**src/rtl/cache_mem_ctrl_pkg.sv**
```systemverilog
// Shared defaults and FSM state encoding for the data-cache memory-side controller.
package cache_mem_ctrl_pkg;

  localparam int ADDR_W_DEF     = 8;
  localparam int DATA_W_DEF     = 16;
  localparam int WBUF_DEPTH_DEF = 2;

  typedef enum logic [1:0] {
    ST_IDLE = 2'd0,
    ST_RD   = 2'd1,
    ST_WR   = 2'd2,
    ST_FILL = 2'd3
  } state_e;

endpackage

```
**src/rtl/cache_mem_ctrl_wbuf.sv**
```systemverilog
// Write-through store buffer: circular FIFO with oldest-first head and youngest-match lookup.
// Push/pop take effect on the clock edge; full comes from the registered count, so the producer must respect it.
module cache_mem_ctrl_wbuf
  import cache_mem_ctrl_pkg::*;
#(
  parameter int ADDR_W = ADDR_W_DEF,
  parameter int DATA_W = DATA_W_DEF,
  parameter int DEPTH  = WBUF_DEPTH_DEF
) (
  input  logic              clk,
  input  logic              rst,
  input  logic              push,
  input  logic [ADDR_W-1:0] push_addr,
  input  logic [DATA_W-1:0] push_data,
  input  logic              pop,
  input  logic [ADDR_W-1:0] lookup_addr,
  output logic              full,
  output logic              empty,
  output logic [ADDR_W-1:0] head_addr,
  output logic [DATA_W-1:0] head_data,
  output logic              match_any,
  output logic [DATA_W-1:0] match_data
);

  localparam int PTR_W = $clog2(DEPTH);
  localparam int CNT_W = PTR_W + 1;

  logic [ADDR_W-1:0] addr_mem [DEPTH];
  logic [DATA_W-1:0] data_mem [DEPTH];
  logic [PTR_W-1:0]  rd_ptr;
  logic [PTR_W-1:0]  wr_ptr;
  logic [CNT_W-1:0]  count;
  logic [PTR_W-1:0]  idx;

  always_ff @(posedge clk) begin
    if (push) begin
      addr_mem[wr_ptr] <= push_addr;
      data_mem[wr_ptr] <= push_data;
    end
  end

  always_ff @(posedge clk) begin
    if (rst) begin
      rd_ptr <= '0;
      wr_ptr <= '0;
      count  <= '0;
    end else begin
      if (push) wr_ptr <= wr_ptr + PTR_W'(1);
      if (pop)  rd_ptr <= rd_ptr + PTR_W'(1);
      case ({push, pop})
        2'b10:   count <= count + CNT_W'(1);
        2'b01:   count <= count - CNT_W'(1);
        default: count <= count;
      endcase
    end
  end

  assign full      = (count == CNT_W'(DEPTH));
  assign empty     = (count == '0);
  assign head_addr = addr_mem[rd_ptr];
  assign head_data = data_mem[rd_ptr];

  // Walk entries oldest to youngest so the last hit left standing is the youngest store.
  always_comb begin
    match_any  = 1'b0;
    match_data = '0;
    idx        = rd_ptr;
    for (int i = 0; i < DEPTH; i++) begin
      idx = rd_ptr + PTR_W'(i);
      if ((CNT_W'(i) < count) && (addr_mem[idx] == lookup_addr)) begin
        match_any  = 1'b1;
        match_data = data_mem[idx];
      end
    end
  end

endmodule

```
**src/rtl/cache_mem_ctrl.sv**
```systemverilog
// Memory-side cache controller: read-miss fills plus buffered write-through drain (WBUF_FWD_EN forwards buffered stores).
// Miss: mem_req the cycle after accept, fill_valid the cycle after mem_ack; stores stall only when the buffer is full.
module cache_mem_ctrl
  import cache_mem_ctrl_pkg::*;
#(
  parameter int ADDR_W     = ADDR_W_DEF,
  parameter int DATA_W     = DATA_W_DEF,
  parameter int WBUF_DEPTH = WBUF_DEPTH_DEF
) (
  input  logic              clk,
  input  logic              rst,
  input  logic              miss_req,
  input  logic [ADDR_W-1:0] miss_addr,
  output logic              fill_valid,
  output logic [ADDR_W-1:0] fill_addr,
  output logic [DATA_W-1:0] fill_data,
  output logic              busy,
  input  logic              wr_req,
  input  logic [ADDR_W-1:0] wr_addr,
  input  logic [DATA_W-1:0] wr_data,
  output logic              wr_ready,
  output logic              mem_req,
  output logic              mem_we,
  output logic [ADDR_W-1:0] mem_addr,
  output logic [DATA_W-1:0] mem_wdata,
  input  logic              mem_ack,
  input  logic [DATA_W-1:0] mem_rdata
);

`ifdef WBUF_FWD_EN
  localparam bit FWD_EN = 1'b1;
`else
  localparam bit FWD_EN = 1'b0;
`endif

  state_e            state;
  state_e            state_next;
  logic              wb_full;
  logic              wb_empty;
  logic              wb_match;
  logic [ADDR_W-1:0] wb_head_addr;
  logic [DATA_W-1:0] wb_head_data;
  logic [DATA_W-1:0] wb_match_data;
  logic              push;
  logic              pop;

  assign wr_ready   = ~wb_full;
  assign push       = wr_req & wr_ready;
  assign pop        = (state == ST_WR) & mem_ack;
  assign fill_valid = (state == ST_FILL);
  assign busy       = miss_req & ~fill_valid;

  cache_mem_ctrl_wbuf #(
    .ADDR_W (ADDR_W),
    .DATA_W (DATA_W),
    .DEPTH  (WBUF_DEPTH)
  ) u_wbuf (
    .clk         (clk),
    .rst         (rst),
    .push        (push),
    .push_addr   (wr_addr),
    .push_data   (wr_data),
    .pop         (pop),
    .lookup_addr (miss_addr),
    .full        (wb_full),
    .empty       (wb_empty),
    .head_addr   (wb_head_addr),
    .head_data   (wb_head_data),
    .match_any   (wb_match),
    .match_data  (wb_match_data)
  );

  always_ff @(posedge clk) begin
    if (rst) begin
      state     <= ST_IDLE;
      fill_addr <= '0;
      fill_data <= '0;
    end else begin
      state <= state_next;
      if (state == ST_IDLE && miss_req) fill_addr <= miss_addr;
      if (state == ST_IDLE && miss_req && wb_match && FWD_EN) fill_data <= wb_match_data;
      if (state == ST_RD && mem_ack) fill_data <= mem_rdata;
    end
  end

  // A miss to an address still in the buffer must not overtake that store in memory.
  always_comb begin
    state_next = state;
    mem_req    = 1'b0;
    mem_we     = 1'b0;
    mem_addr   = '0;
    mem_wdata  = '0;
    case (state)
      ST_IDLE: begin
        if (miss_req && !wb_match)    state_next = ST_RD;
        else if (miss_req && FWD_EN)  state_next = ST_FILL;
        else if (!wb_empty)           state_next = ST_WR;
      end
      ST_RD: begin
        mem_req  = 1'b1;
        mem_addr = miss_addr;
        if (mem_ack) state_next = ST_FILL;
      end
      ST_WR: begin
        mem_req   = 1'b1;
        mem_we    = 1'b1;
        mem_addr  = wb_head_addr;
        mem_wdata = wb_head_data;
        if (mem_ack) state_next = ST_IDLE;
      end
      ST_FILL: state_next = ST_IDLE;
      default: state_next = ST_IDLE;
    endcase
  end

endmodule

```
**config.mk**
```make
export PLATFORM = asap7
export DESIGN_NAME = cache_mem_ctrl
export DESIGN_NICKNAME = d
export VERILOG_FILES = /design/src/rtl/cache_mem_ctrl_pkg.sv /design/src/rtl/cache_mem_ctrl_wbuf.sv /design/src/rtl/cache_mem_ctrl.sv
export SDC_FILE = /design/constraint.sdc
export NUM_CORES = 1
export LEC_CHECK = 0
export BUFFER_PORTS_ARGS = -buffer_cell BUFx2_ASAP7_75t_R
export CAP_MARGIN = 25
export CORE_MARGIN = 0.75
export CORE_UTILIZATION = 54
export CORNER = BC
export DETAILED_ROUTE_END_ITERATION = 7
export GPL_TIMING_DRIVEN = 0
export PLACE_DENSITY = 0.85
export SLEW_MARGIN = 20
export SYNTH_ARGS = -nofsm -noshare
export SYNTH_HDL_FRONTEND = slang
export SYNTH_SLANG_ARGS = --single-unit
```
**constraint.sdc**
```tcl
# times in ps, capacitances in fF
create_clock -name clk -period 235 [get_ports clk]
set_clock_uncertainty 5 [all_clocks]
set_input_delay 11.75 -clock clk [delete_from_list [all_inputs] [get_ports clk]]
set_output_delay 11.75 -clock clk [all_outputs]
set_load 10 [all_outputs]
```
======== Word level (Yosys, flattened, before mapping) ========
Memory sizes are Yosys's and may differ from the RTL's. A register that Yosys moved wholly into a read port is not among the register bits.
Index checks and enable logic that the tools add are counted.
storage, ports and cells
  bits in registers ....................... 30
  bits in latches ......................... 0
  RAM bits ................................ 48
  bits in read-only memories .............. 0
  bits of input ports ..................... 53
  output and inout port bits .............. 53
  word-level logic and storage cells ...... 59
  memories kept ........................... 2
cells by class
  $add $sub $neg .......................... 4
  multipliers ............................. 0
  divide/modulo/power cells ............... 0
  order comparisons ....................... 2
  equality and inequality tests ........... 11
  shift-type cells ........................ 0
  multiplexer cells ....................... 18
  bitwise gates (word level) .............. 5
  reductions and logical operators ........ 11
memory list
  memory           words  width  rd ports  clocked after Yosys merged registers in  write ports  line                       source
  u_wbuf.data_mem  2      16     1         1                                        1            cache_mem_ctrl_wbuf.sv:29  logic [DATA_W-1:0] data_mem [DEPTH];
  u_wbuf.addr_mem  2      8      2         1                                        1            cache_mem_ctrl_wbuf.sv:28  logic [ADDR_W-1:0] addr_mem [DEPTH];
operators by type and width
  cell                                                                      number
  8-bit equality test                                                       2
  16-bit 2-to-1 mux                                                         1
  8-bit one-hot mux with 2 select lines                                     1
  1-bit 2-to-1 mux                                                          10
  2-bit equality test (second input constant)                               4
  2-bit 2-to-1 mux                                                          4
  2-bit one-hot mux with 4 select lines                                     1
  1-bit logical AND                                                         5
  2-bit by 1-bit equality test with 1-bit output (second input constant)    2
  2-bit logical NOT                                                         2
  1-bit by 2-bit < comparator with 1-bit output (first input constant)      2
  2-bit inequality test (second input constant)                             2
  2-bit one-hot mux with 2 select lines                                     1
  1-bit bitwise AND                                                         3
  3-bit by 2-bit inequality test with 1-bit output (second input constant)  1
  3-bit AND reduction                                                       1
  1-bit adder (second input constant)                                       2
  2-bit by 1-bit adder with 2-bit output (second input constant)            1
  1-bit NOT                                                                 2
  2-bit nonzero test                                                        1
  2-bit OR reduction                                                        1
  2-bit by 1-bit subtractor with 2-bit output (second input constant)       1
  1-bit logical NOT                                                         1

======== Depth between registers and ports, before layout ========
Gate-level depths: netlist (run 1).
An unclocked memory read counts as a cell.
  depth after elaboration ................. 9
  mapped depth ............................ 9
  mapped depth without buffers ............ 7

======== Cells and area by module ========
Synthesis (run 1) repeated with hierarchy kept, for this count alone.
second synthesis, totals
  cell total of the unflattened synthesis .. 482
  area, all modules ....................... 62.446 um2
by module, submodules not included
  module               times used  cells each  area an instance (um2)  seq. area each (um2)
  cache_mem_ctrl_wbuf  1           306         41.305                  15.455
  cache_mem_ctrl       1           176         21.141                  7.582

======== Least setup slack after synthesis (run 1) ========
No wires, ideal clock.
  path type ............................... reg-to-reg
  from .................................... register u_wbuf.count[1]
  to ...................................... register u_wbuf.wr_ptr
  setup time .............................. 15.1 ps
  data arrival time ....................... 197.3 ps
  required time ........................... 214.9 ps
  slack ................................... 17.6 ps
  stages on the path, launching flop included .. 7
  path buffers ............................ 2
  period minus slack after synthesis ...... 217.4 ps
  cell sequence ........................... DFFHQNx1 > INVx1 > NAND2x1 > AND3x1 > BUFx3 > BUFx2 > OA21x2
between the ends
  longest elaborated chain between the ends .. 3
ends and longest elaborated chain
  item                      line                       source
  start: declaration        cache_mem_ctrl_wbuf.sv:32  logic [CNT_W-1:0] count;
  start signal: assignment  cache_mem_ctrl_wbuf.sv:51  2'b10: count <= count + CNT_W'(1);
  start signal: assignment  cache_mem_ctrl_wbuf.sv:52  2'b01: count <= count - CNT_W'(1);
  start signal: assignment  cache_mem_ctrl_wbuf.sv:53  default: count <= count;
  2-bit equality test       cache_mem_ctrl_wbuf.sv:58  assign full = (count == CNT_W'(DEPTH));
  1-bit NOT                 cache_mem_ctrl.sv:47       assign wr_ready = ~wb_full;
  named net wr_ready        cache_mem_ctrl.sv:21       output logic wr_ready,
  1-bit bitwise AND         cache_mem_ctrl.sv:48       assign push = wr_req & wr_ready;
  end signal: assignment    cache_mem_ctrl_wbuf.sv:48  if (push) wr_ptr <= wr_ptr + PTR_W'(1);
  end: declaration          cache_mem_ctrl_wbuf.sv:31  logic [PTR_W-1:0] wr_ptr;
The timed path passes the listed nets, and every way through them passes these cells.
A chain may end at the register's enable or synchronous reset.

==> impl_metrics.json, run 1 <==
{
  "critPathSlowestCell": "DFFHQNx1",
  "dpl.cell_count": 613,
  "synthesis.nets": 488,
  "numCtsBuffers": 9,
  "rsz0062_at_grt": "no",
  "clock_latency_ps": 50,
  "final_cell_mix": "288 x BUFx2, 79 x DFFHQNx1, 59 x AO21x1",
  "worst_hold_startpoint": "miss_req",
  "root_buffer": "BUFx2",
  "max_freq_mhz": 4430,
  "ys_types": 24,
  "hold_class": "in2reg",
  "synth_cells": 435,
  "crit_chain": "BUFx6f, INVx3, BUFx6f, AO21x1, INVx1, AO22x1, BUFx3",
  "grt_max_degree": 20,
  "tns_ps": 0,
  "firstDrtPassIters": 4,
  "nets": 776,
  "drc": 0,
  "drt_iter0_drc": 108,
  "synth_fa_ha_area_share_pct": 0,
  "avgSynthCellArea_um2": 0.127,
  "antennaDiodeCount": 0,
  "max-vdd-ir-drop_v": 0.0101,
  "drive_gt1_share_pct": 56.3,
  "power.density_nw_per_um2": 24200,
  "regArea_um2": 23.0,
  "cpPeakStageDelay_ps": 43,
  "crit_path_end_kind": "output pin",
  "finalNonFillerCells": 802,
  "syn_area_um2": 55.2,
  "startpoint_type": "flop",
  "crit_arrival_ps": 209,
  "worstSetupPathType": "reg2out",
  "holdPathStages": 5,
  "vias": 4941,
  "tightest_slew_ps": 47.3,
  "cp.required_ps": 218,
  "rrSetupSlack_ps": 16,
  "status": "completed",
  "cts_buffer_depth": 2,
  "m2_length_um": 470,
  "port_buffers": 104,
  "synth_top_cells_by_area": "DFFHQNx1 42%, AO21x1 9.4%, OA211x2 8.9%",
  "cp_common_cell": "BUFx6f",
  "io_pins": 106,
  "grt_usage_pct": 11.2,
  "synth_top_area_share_pct": 41.7,
  "dp_hpwl_um": 782,
  "synth_top_area_cell": "DFFHQNx1",
  "overflow": 0,
  "fin_crit_sh_pct": 96.0,
  "cts_tree": "done",
  "layout_setup_ws_ps": 9.50,
  "wl_m3_um": 684,
  "fill_cells": 426,
  "synth_seq_cells": 79,
  "dp_slack_ps": 24.9,
  "die_h_um": 11.6,
  "m4_length_um": 141,
  "synth-compound-area-share_pct": 23.5,
  "synth-simple-area-share_pct": 21.2,
  "seq_area_frac_synth_pct": 41.7,
  "final_core_util_pct": 80.2,
  "clk_pin_slew_ps": 33,
  "r2r_cells": 9,
  "setup_viol": 0,
  "cts_max_level": 3,
  "drt_wl_total_mm": 1.33,
  "hold_violations": 0,
  "coreArea_um2": 101,
  "initial_core_util_pct": 54.7,
  "gp_congestion": 0.561,
  "maxSlewHeadroom_pct": 85.2,
  "synth_comb_area_leader": "compound AO/OA/AOI/OAI gates",
  "final_antenna_net_count": 0,
  "cap_violations": 0,
  "vias_per_cell": 6.16,
  "r2r-end": "state[1]",
  "synth_xor_area_share_pct": 5.04,
  "rows": 37,
  "wl_per_cell_um": 1.66,
  "die-area_um2": 135,
  "die_x_um": 11.6,
  "yosysWarnings": 1,
  "leakagePower_uw": 0.0513,
  "multi_input_area_um2": 27.5,
  "period_needed_ps": 226,
  "grt_pass1_vias": 4574,
  "slew_viol_final": 0,
  "grt_pass1_wl_mm": 2.01,
  "cp_max_fo": 12,
  "mostFrequentLayoutCell": "BUFx2",
  "min_to": "state[0]",
  "clock-sinks": 79,
  "areaGrowthSynthToFinish_pct": 46.6
}
-- power breakdown --
group          internal, µW  switching [µW]
registers               672            88.1
logic                   379             345
clock network           265             211
-- worst max-delay path, delay by kind of cell (launching register included) --
| family | cells | cell delay, ps |
|---|---|---|
| buffers and inverters | 5 | 72 |
| DFF | 1 | 43 |
| AOI/OAI and AO/OA | 2 | 40 |
-- synthesized netlist by cell type --
library cell  number
OR2x2              3
NAND2x1           46
BUFx2             23
XOR2x2             5
AOI21x1            7
OA211x2           42
AOI22x1            1
AND2x2            23
AND3x1             5
DFFHQNx1          79
INVx3              2
NOR2x1            50
OR3x1              3
OAI21x1            2
XOR2x1             4
INVx1             51
XNOR2x2            8
BUFx6f             3
OA21x2             4
AND4x1             3
AO31x2             1
AO21x1            59
BUFx3              3
AO22x1             8
-- per-stage QoR --
stage | total power [µW] | cell area [µm²] | hold slack (ps)
4_1_cts | 1920 | 77.4 | -24.8
3_3_place_gp | 1370 | 64.9 | 17.0
5_1_grt | 2010 | 80.9 | 1.48
3_5_place_dp | 1380 | 64.9 | 17.5
2_1_floorplan | 1280 | 55.2 | 3.07
6_report | 1960 | 80.9 | 2.38
-- kinds of logic (layout without fill, tap and decap cells) --
| family | count (synthesis) | count (layout) |
|---|---|---|
| DFF | 79 | 79 |
| buffers and inverters | 82 | 375 |
| AOI/OAI and AO/OA | 124 | 124 |
| xor gates and xnor gates | 17 | 17 |
| and+or+nand+nor | 133 | 133 |
-- state kept, by name (all words and copies together), names as in the netlist, named ones only --
register,count
fill_addr,8
fill_data,16
state,2
u_wbuf.addr_mem,16
u_wbuf.count,2
u_wbuf.data_mem,32
u_wbuf.rd_ptr,1
u_wbuf.wr_ptr,1
-- routing by layer --
layer | share of wire (%) | vias up | track usage, %
M5 | 2.8 | 0 | 3.31
M6 | 0 | 0 | 0
M7 | 0 | - | 0
M4 | 11 | 52 | 3.61
M2 | 35 | 2566 | 24.6
M1 | - | 1984 | -
M3 | 51 | 339 | 22.8
-- what timing repair did --
item / in CTS / in global routing
hold endpoints to repair: 77 / 19
hold buffers: 128 / 39
gates resized for setup: 13 / 3
pin swaps: 0 / 0
setup endpoints to repair: 14 / 18
cloned: 0 / 0
setup buffers: 0 / 7
-- area by class of cell --
class                      count  share of cell area [%]
multi-input combinational    274                    33.9
sequential                    79                    28.5
timing repair buffer         278                    25.4
inverter                      53                    2.94
buffer                        28                    2.90
clock buffer                  13                    2.72
tap                           74                    2.67
clock inverter                 3                   0.955
-- worst max path at each step --
stage	start	endpoint	slack (ps)	cells past startpoint
after global routing	state[1]	mem_wdata[8]	2	6
after global placement	u_wbuf.rd_ptr	state[1]	26	8
after floorplan	u_wbuf.count[1]	u_wbuf.wr_ptr	18	6
after CTS	flop	mem_addr[0]	0.3	7
after detailed placement	flop	state[1]	25	9
final	flop	mem_addr[0]	9	7
Power figures use the tool's default switching activity.
==> run 2: changes to the inputs <==
Settings changed: RECOVER_POWER from default to 100.
==> run 2 against run 1 <==
Design area about the same. Count of clock-buffer cells in the layout unchanged. Clock power about the same. Die area unchanged. Maximum frequency hardly changed. Global-route usage unchanged.
==> impl_metrics.json, run 2 (synthesis results as in run 1) <==
{
  "crit_buf_inv": 5,
  "leakagePower_uw": 0.0512,
  "die_x_um": 11.6,
  "regArea_um2": 23.0,
  "drive_gt1_share_pct": 56.3,
  "gp_congestion": 0.561,
  "crit_family": "buffers and inverters",
  "tns_ps": 0,
  "final_antenna_net_count": 0,
  "largest_register_ffs": 32,
  "cap_violations": 0,
  "top_usage_layer": "M2",
  "setup_viol": 0,
  "critPathSlowestCell": "DFFHQNx1",
  "reg_top3": "u_wbuf.data_mem: 32 flops, fill_data: 16 flops, u_wbuf.addr_mem: 16 flops",
  "fill_cells": 431,
  "initial_core_util_pct": 54.7,
  "vias_per_cell": 6.16,
  "largest_register": "u_wbuf.data_mem",
  "die-area_um2": 135,
  "dp_hpwl_um": 782,
  "fin_crit_sh_pct": 95.9,
  "drt_wl_total_mm": 1.33,
  "hold_violations": 0,
  "crit_arrival_ps": 209,
  "io_pins": 106,
  "grt_max_degree": 20,
  "multi_input_area_um2": 27.5,
  "m2_usage_pct": 24.6,
  "worstSetupPathType": "reg2out",
  "cp.required_ps": 218,
  "drc": 0,
  "port_buffers": 104,
  "grt_pass1_wl_mm": 2.01,
  "rsz0062_at_grt": "no",
  "rows": 37,
  "status": "completed",
  "coreArea_um2": 101,
  "areaGrowthSynthToFinish_pct": 46.5,
  "cp_common_cell": "BUFx6f",
  "final_cell_mix": "293 x BUFx2, 79 x DFFHQNx1, 59 x AO21x1",
  "maxSlewHeadroom_pct": 85.2,
  "cts_max_level": 3,
  "mostFrequentLayoutCell": "BUFx2",
  "crit_path_end_kind": "output pin",
  "clock-sinks": 79,
  "hold_class": "in2reg",
  "cpPeakStageDelay_ps": 43,
  "drt_iter0_drc": 112,
  "startpoint_type": "flop",
  "use_m3_pct": 22.8,
  "root_buffer": "BUFx2",
  "crit_chain": "BUFx6f, INVx3, BUFx6f, AO21x1, INVx1, AO22x1, BUFx3",
  "cts_tree": "done",
  "clock_latency_ps": 50,
  "tightest_slew_ps": 47.3,
  "period_needed_ps": 225,
  "vias": 4941,
  "power.density_nw_per_um2": 24200,
  "antennaDiodeCount": 0,
  "slew_viol_final": 0,
  "die_h_um": 11.6,
  "grt_use_m4_pct": 3.61,
  "p_total_uw": 1960,
  "grt_pass1_vias": 4574,
  "timing.hold.ws_ps": 2.39,
  "nets": 776,
  "firstDrtPassIters": 4,
  "cp_max_fo": 12,
  "cts_buffer_depth": 2,
  "wl_per_cell_um": 1.66,
  "max-vdd-ir-drop_v": 0.0100,
  "clk_pin_slew_ps": 33,
  "overflow": 0,
  "grt_usage_pct": 11.2,
  "numCtsBuffers": 9,
  "max_freq_mhz": 4440
}
## run 2: cell count changes in the layout (fill, tap and decap cells not counted)
cell / before / now
BUFx2: 288 / 293
BUFx3: 23 / 18
## run 2: path summary, 6_finish.rpt
path / from / to / slack (ps) / cells past startpoint
max: flop / mem_addr[0] / 10 / 7
min: miss_req / state[0] / 2 / 5
max reg2reg: flop / state[1] / 14 / 9
min reg2reg: u_wbuf.data_mem[0][1] / u_wbuf.data_mem[0][1] / 43 / 2
## run 2: metal layers
metal | vias up | wire length, µm
M6 | 0 | 0
M7 | - | 0
M5 | 0 | 38
M3 | 338 | 683
M4 | 52 | 140
M2 | 2567 | 471
M1 | 1984 | -
## run 2: power by group
part / internal (µW) / switching (µW) / leakage, µW
Sequential: 672 / 88.1 / 0.0125
Clock: 265 / 211 / 0.00228
Combinational: 378 / 345 / 0.0364
Total: 1310 / 644 / 0.0512
## run 2: worst reg2reg max path: stages (launching register included)
cell      delay (ps)
DFFHQNx1          43
BUFx6f            19
BUFx2             20
AND2x2            16
AOI21x1           11
XNOR2x2           23
AND4x1            23
AO31x2            18
OA21x2            16
OA211x2           18
## run 2: final cells by class
type	instances	area share (%)
Clock inverter	3	0.956
Sequential cell	79	28.5
Multi-Input combinational cell	274	34.0
Timing Repair Buffer	278	25.4
Clock buffer	13	2.72
Inverter	53	2.94
Buffer	28	2.85
Tap cell	74	2.67
## run 2: what timing repair did
action                                  CTS  global route
setup buffers                             0             7
endpoints found under the setup margin   14            18
endpoints found under the hold margin    77            19
hold buffers                            128            39
resized for setup                        13             3
## run 2: per-stage QoR
stage / setup slack, ps / util [%] / area (µm²) / std cells
2_1_floorplan: 17.6 / - / 55.2 / 435
3_3_place_gp: 25.7 / 64.4 / 64.9 / 613
3_5_place_dp: 24.9 / 64.4 / 64.9 / 613
4_1_cts: 0.275 / 76.7 / 77.4 / 756
5_1_grt: 2.02 / 80.1 / 80.8 / 802
6_report: 9.58 / 80.1 / 80.8 / 802
==> run 3: changes to the inputs <==
Settings changed: BUFFER_PORTS_ARGS -buffer_cell BUFx2_ASAP7_75t_R to default, CORE_UTILIZATION 54 to 60, DONT_BUFFER_PORTS from default to 1, PLACE_DENSITY 0.85 to 0.82.
==> run 3 against run 2 <==
Utilization rose by 3.0 points. Design area shrank 7.1%. Combinational power up 1%. Power shrank 7.9%. Register-to-register slack worse by 3 ps. Die area decreased by 8.7%. Non-clock buffer count shrank 56. Critical path depth is 2 lower. Worst setup slack worse by 1.2 ps. Critical endpoint is now mem_addr[4]. Largest power group unchanged. Highest routed layer unchanged.
==> impl_metrics.json, run 3 (synthesis results as in run 1) <==
{
  "power.density_nw_per_um2": 24000,
  "crit_chain": "BUFx2, INVx1, AND2x4, BUFx3, AO22x2",
  "reg_top3": "u_wbuf.data_mem: 32 flops, fill_data: 16 flops, u_wbuf.addr_mem: 16 flops",
  "postCtsSetupRepairBufs": 0,
  "timing.hold.ws_ps": 1.37,
  "slew_viol_final": 0,
  "final_core_util_pct": 83.2,
  "leakagePower_uw": 0.0463,
  "final_cell_mix": "250 x BUFx2, 79 x DFFHQNx1, 59 x AO21x1",
  "cap_violations": 0,
  "largest_register": "u_wbuf.data_mem",
  "largest_register_ffs": 32,
  "die_x_um": 11.1,
  "rrSetupSlack_ps": 11,
  "rsz0062_at_grt": "no",
  "hold_violations": 0,
  "nets": 720,
  "numCtsBuffers": 9,
  "drt_iter0_drc": 78,
  "maxSlewHeadroom_pct": 75.7,
  "firstDrtPassIters": 4,
  "clk_pin_slew_ps": 27,
  "tightest_slew_ps": 77.8,
  "layout_setup_ws_ps": 8.36,
  "wl_per_cell_um": 1.91,
  "die_h_um": 11.1,
  "mostFrequentLayoutCell": "BUFx2",
  "drive_gt1_share_pct": 54.0,
  "overflow": 0,
  "root_buffer": "BUFx2",
  "cpPeakStageDelay_ps": 39,
  "cts_buffer_depth": 2,
  "period_needed_ps": 227,
  "max_freq_mhz": 4410,
  "gp_congestion": 0.583,
  "setup_viol": 0,
  "worstSetupPathType": "reg2out",
  "placed_area_um2": 57.2,
  "coreArea_um2": 90.3,
  "crit_path_end_kind": "output pin",
  "p_total_uw": 1800,
  "areaGrowthSynthToFinish_pct": 36.1,
  "final_antenna_net_count": 0,
  "crit_arrival_ps": 210,
  "clock_latency_ps": 47,
  "max-vdd-ir-drop_v": 0.00752,
  "grt_pass1_vias": 4144,
  "cp_max_fo": 10,
  "final_cell_area_um2": 75.1,
  "drt_wl_total_mm": 1.42,
  "vias": 4842,
  "clock-sinks": 79,
  "fin_crit_sh_pct": 96.4,
  "cts_tree": "done",
  "dp_hpwl_um": 747,
  "grt_max_degree": 13,
  "dp_slack_ps": -2.01,
  "die-area_um2": 123,
  "critPathSlowestCell": "DFFHQNx1",
  "grt_usage_pct": 11.5,
  "antennaDiodeCount": 0,
  "cp.required_ps": 218,
  "hold_class": "in2reg",
  "grt_pass1_wl_mm": 1.85,
  "vias_per_cell": 6.54,
  "drc": 0,
  "initial_core_util_pct": 61.1,
  "cts_max_level": 3,
  "io_pins": 106,
  "status": "completed",
  "rows": 35,
  "startpoint_type": "flop",
  "port_buffers": 0
}
-- run 3: cell count changes in the layout (fill, tap and decap cells not counted), sizes merged --
cell / change
CKINVDC: -2
INV: +1
BUF: -57
-- run 3: where the power goes --
| part | leakage, µW | internal (µW) | switching (µW) |
|---|---|---|---|
| Combinational | 0.0327 | 379 | 351 |
| Clock | 0.00112 | 133 | 180 |
| Sequential | 0.0125 | 671 | 88.9 |
| Total | 0.0463 | 1180 | 620 |
-- run 3: routing by layer --
layer  vias up  share of wire, %  GRT usage (%)  wire (µm)
M7           -                 0              0          0
M4          61                11           5.03        149
M6           0                 0              0          0
M2        2559                32           23.0        451
M1        1870                 -              -          -
M5           0               2.8           4.03         40
M3         352                55           24.1        773
-- run 3: cell type report --
type,instances,area [µm²]
multi-input cells,274,27.6
clock buffers,12,1.33
well taps,70,2.04
flip-flops and latches,79,23.0
plain buffers,28,2.35
fillers,370,15.2
inverters,53,2.39
repair buffers,222,16.2
clock inverters,2,0.146
-- run 3: stage by stage --
stage,std cells,setup TNS (ps)
detailed placement,505,-3.20
finish,740,0
global placement,505,0
CTS,624,0
floorplan,435,0
global route,740,0
-- run 3: repair_timing --
action                                  in CTS  in global routing
endpoints found under the hold margin       79                 38
gates resized for setup                     11                  3
pin swaps                                    1                  2
hold buffers                               105                117
endpoints found under the setup margin      15                 40
-- run 3: critical path, delay by kind of cell (launching register included) --
family	cells	cell delay (ps)
DFF	1	39
buffers and inverters	3	62
AOI/OAI and AO/OA	1	38
and+or+nand+nor	1	20
-- run 3: path summary, 6_finish.rpt --
check / start / endpoint / depth (start not counted)
worst min-delay path: wr_req / u_wbuf.wr_ptr / 4
worst max-delay path: state[1] / mem_addr[4] / 5
worst min register to register: u_wbuf.data_mem[0][1] / u_wbuf.data_mem[0][1] / 2
worst max register to register: u_wbuf.count[1] / u_wbuf.data_mem[1][4] / 7
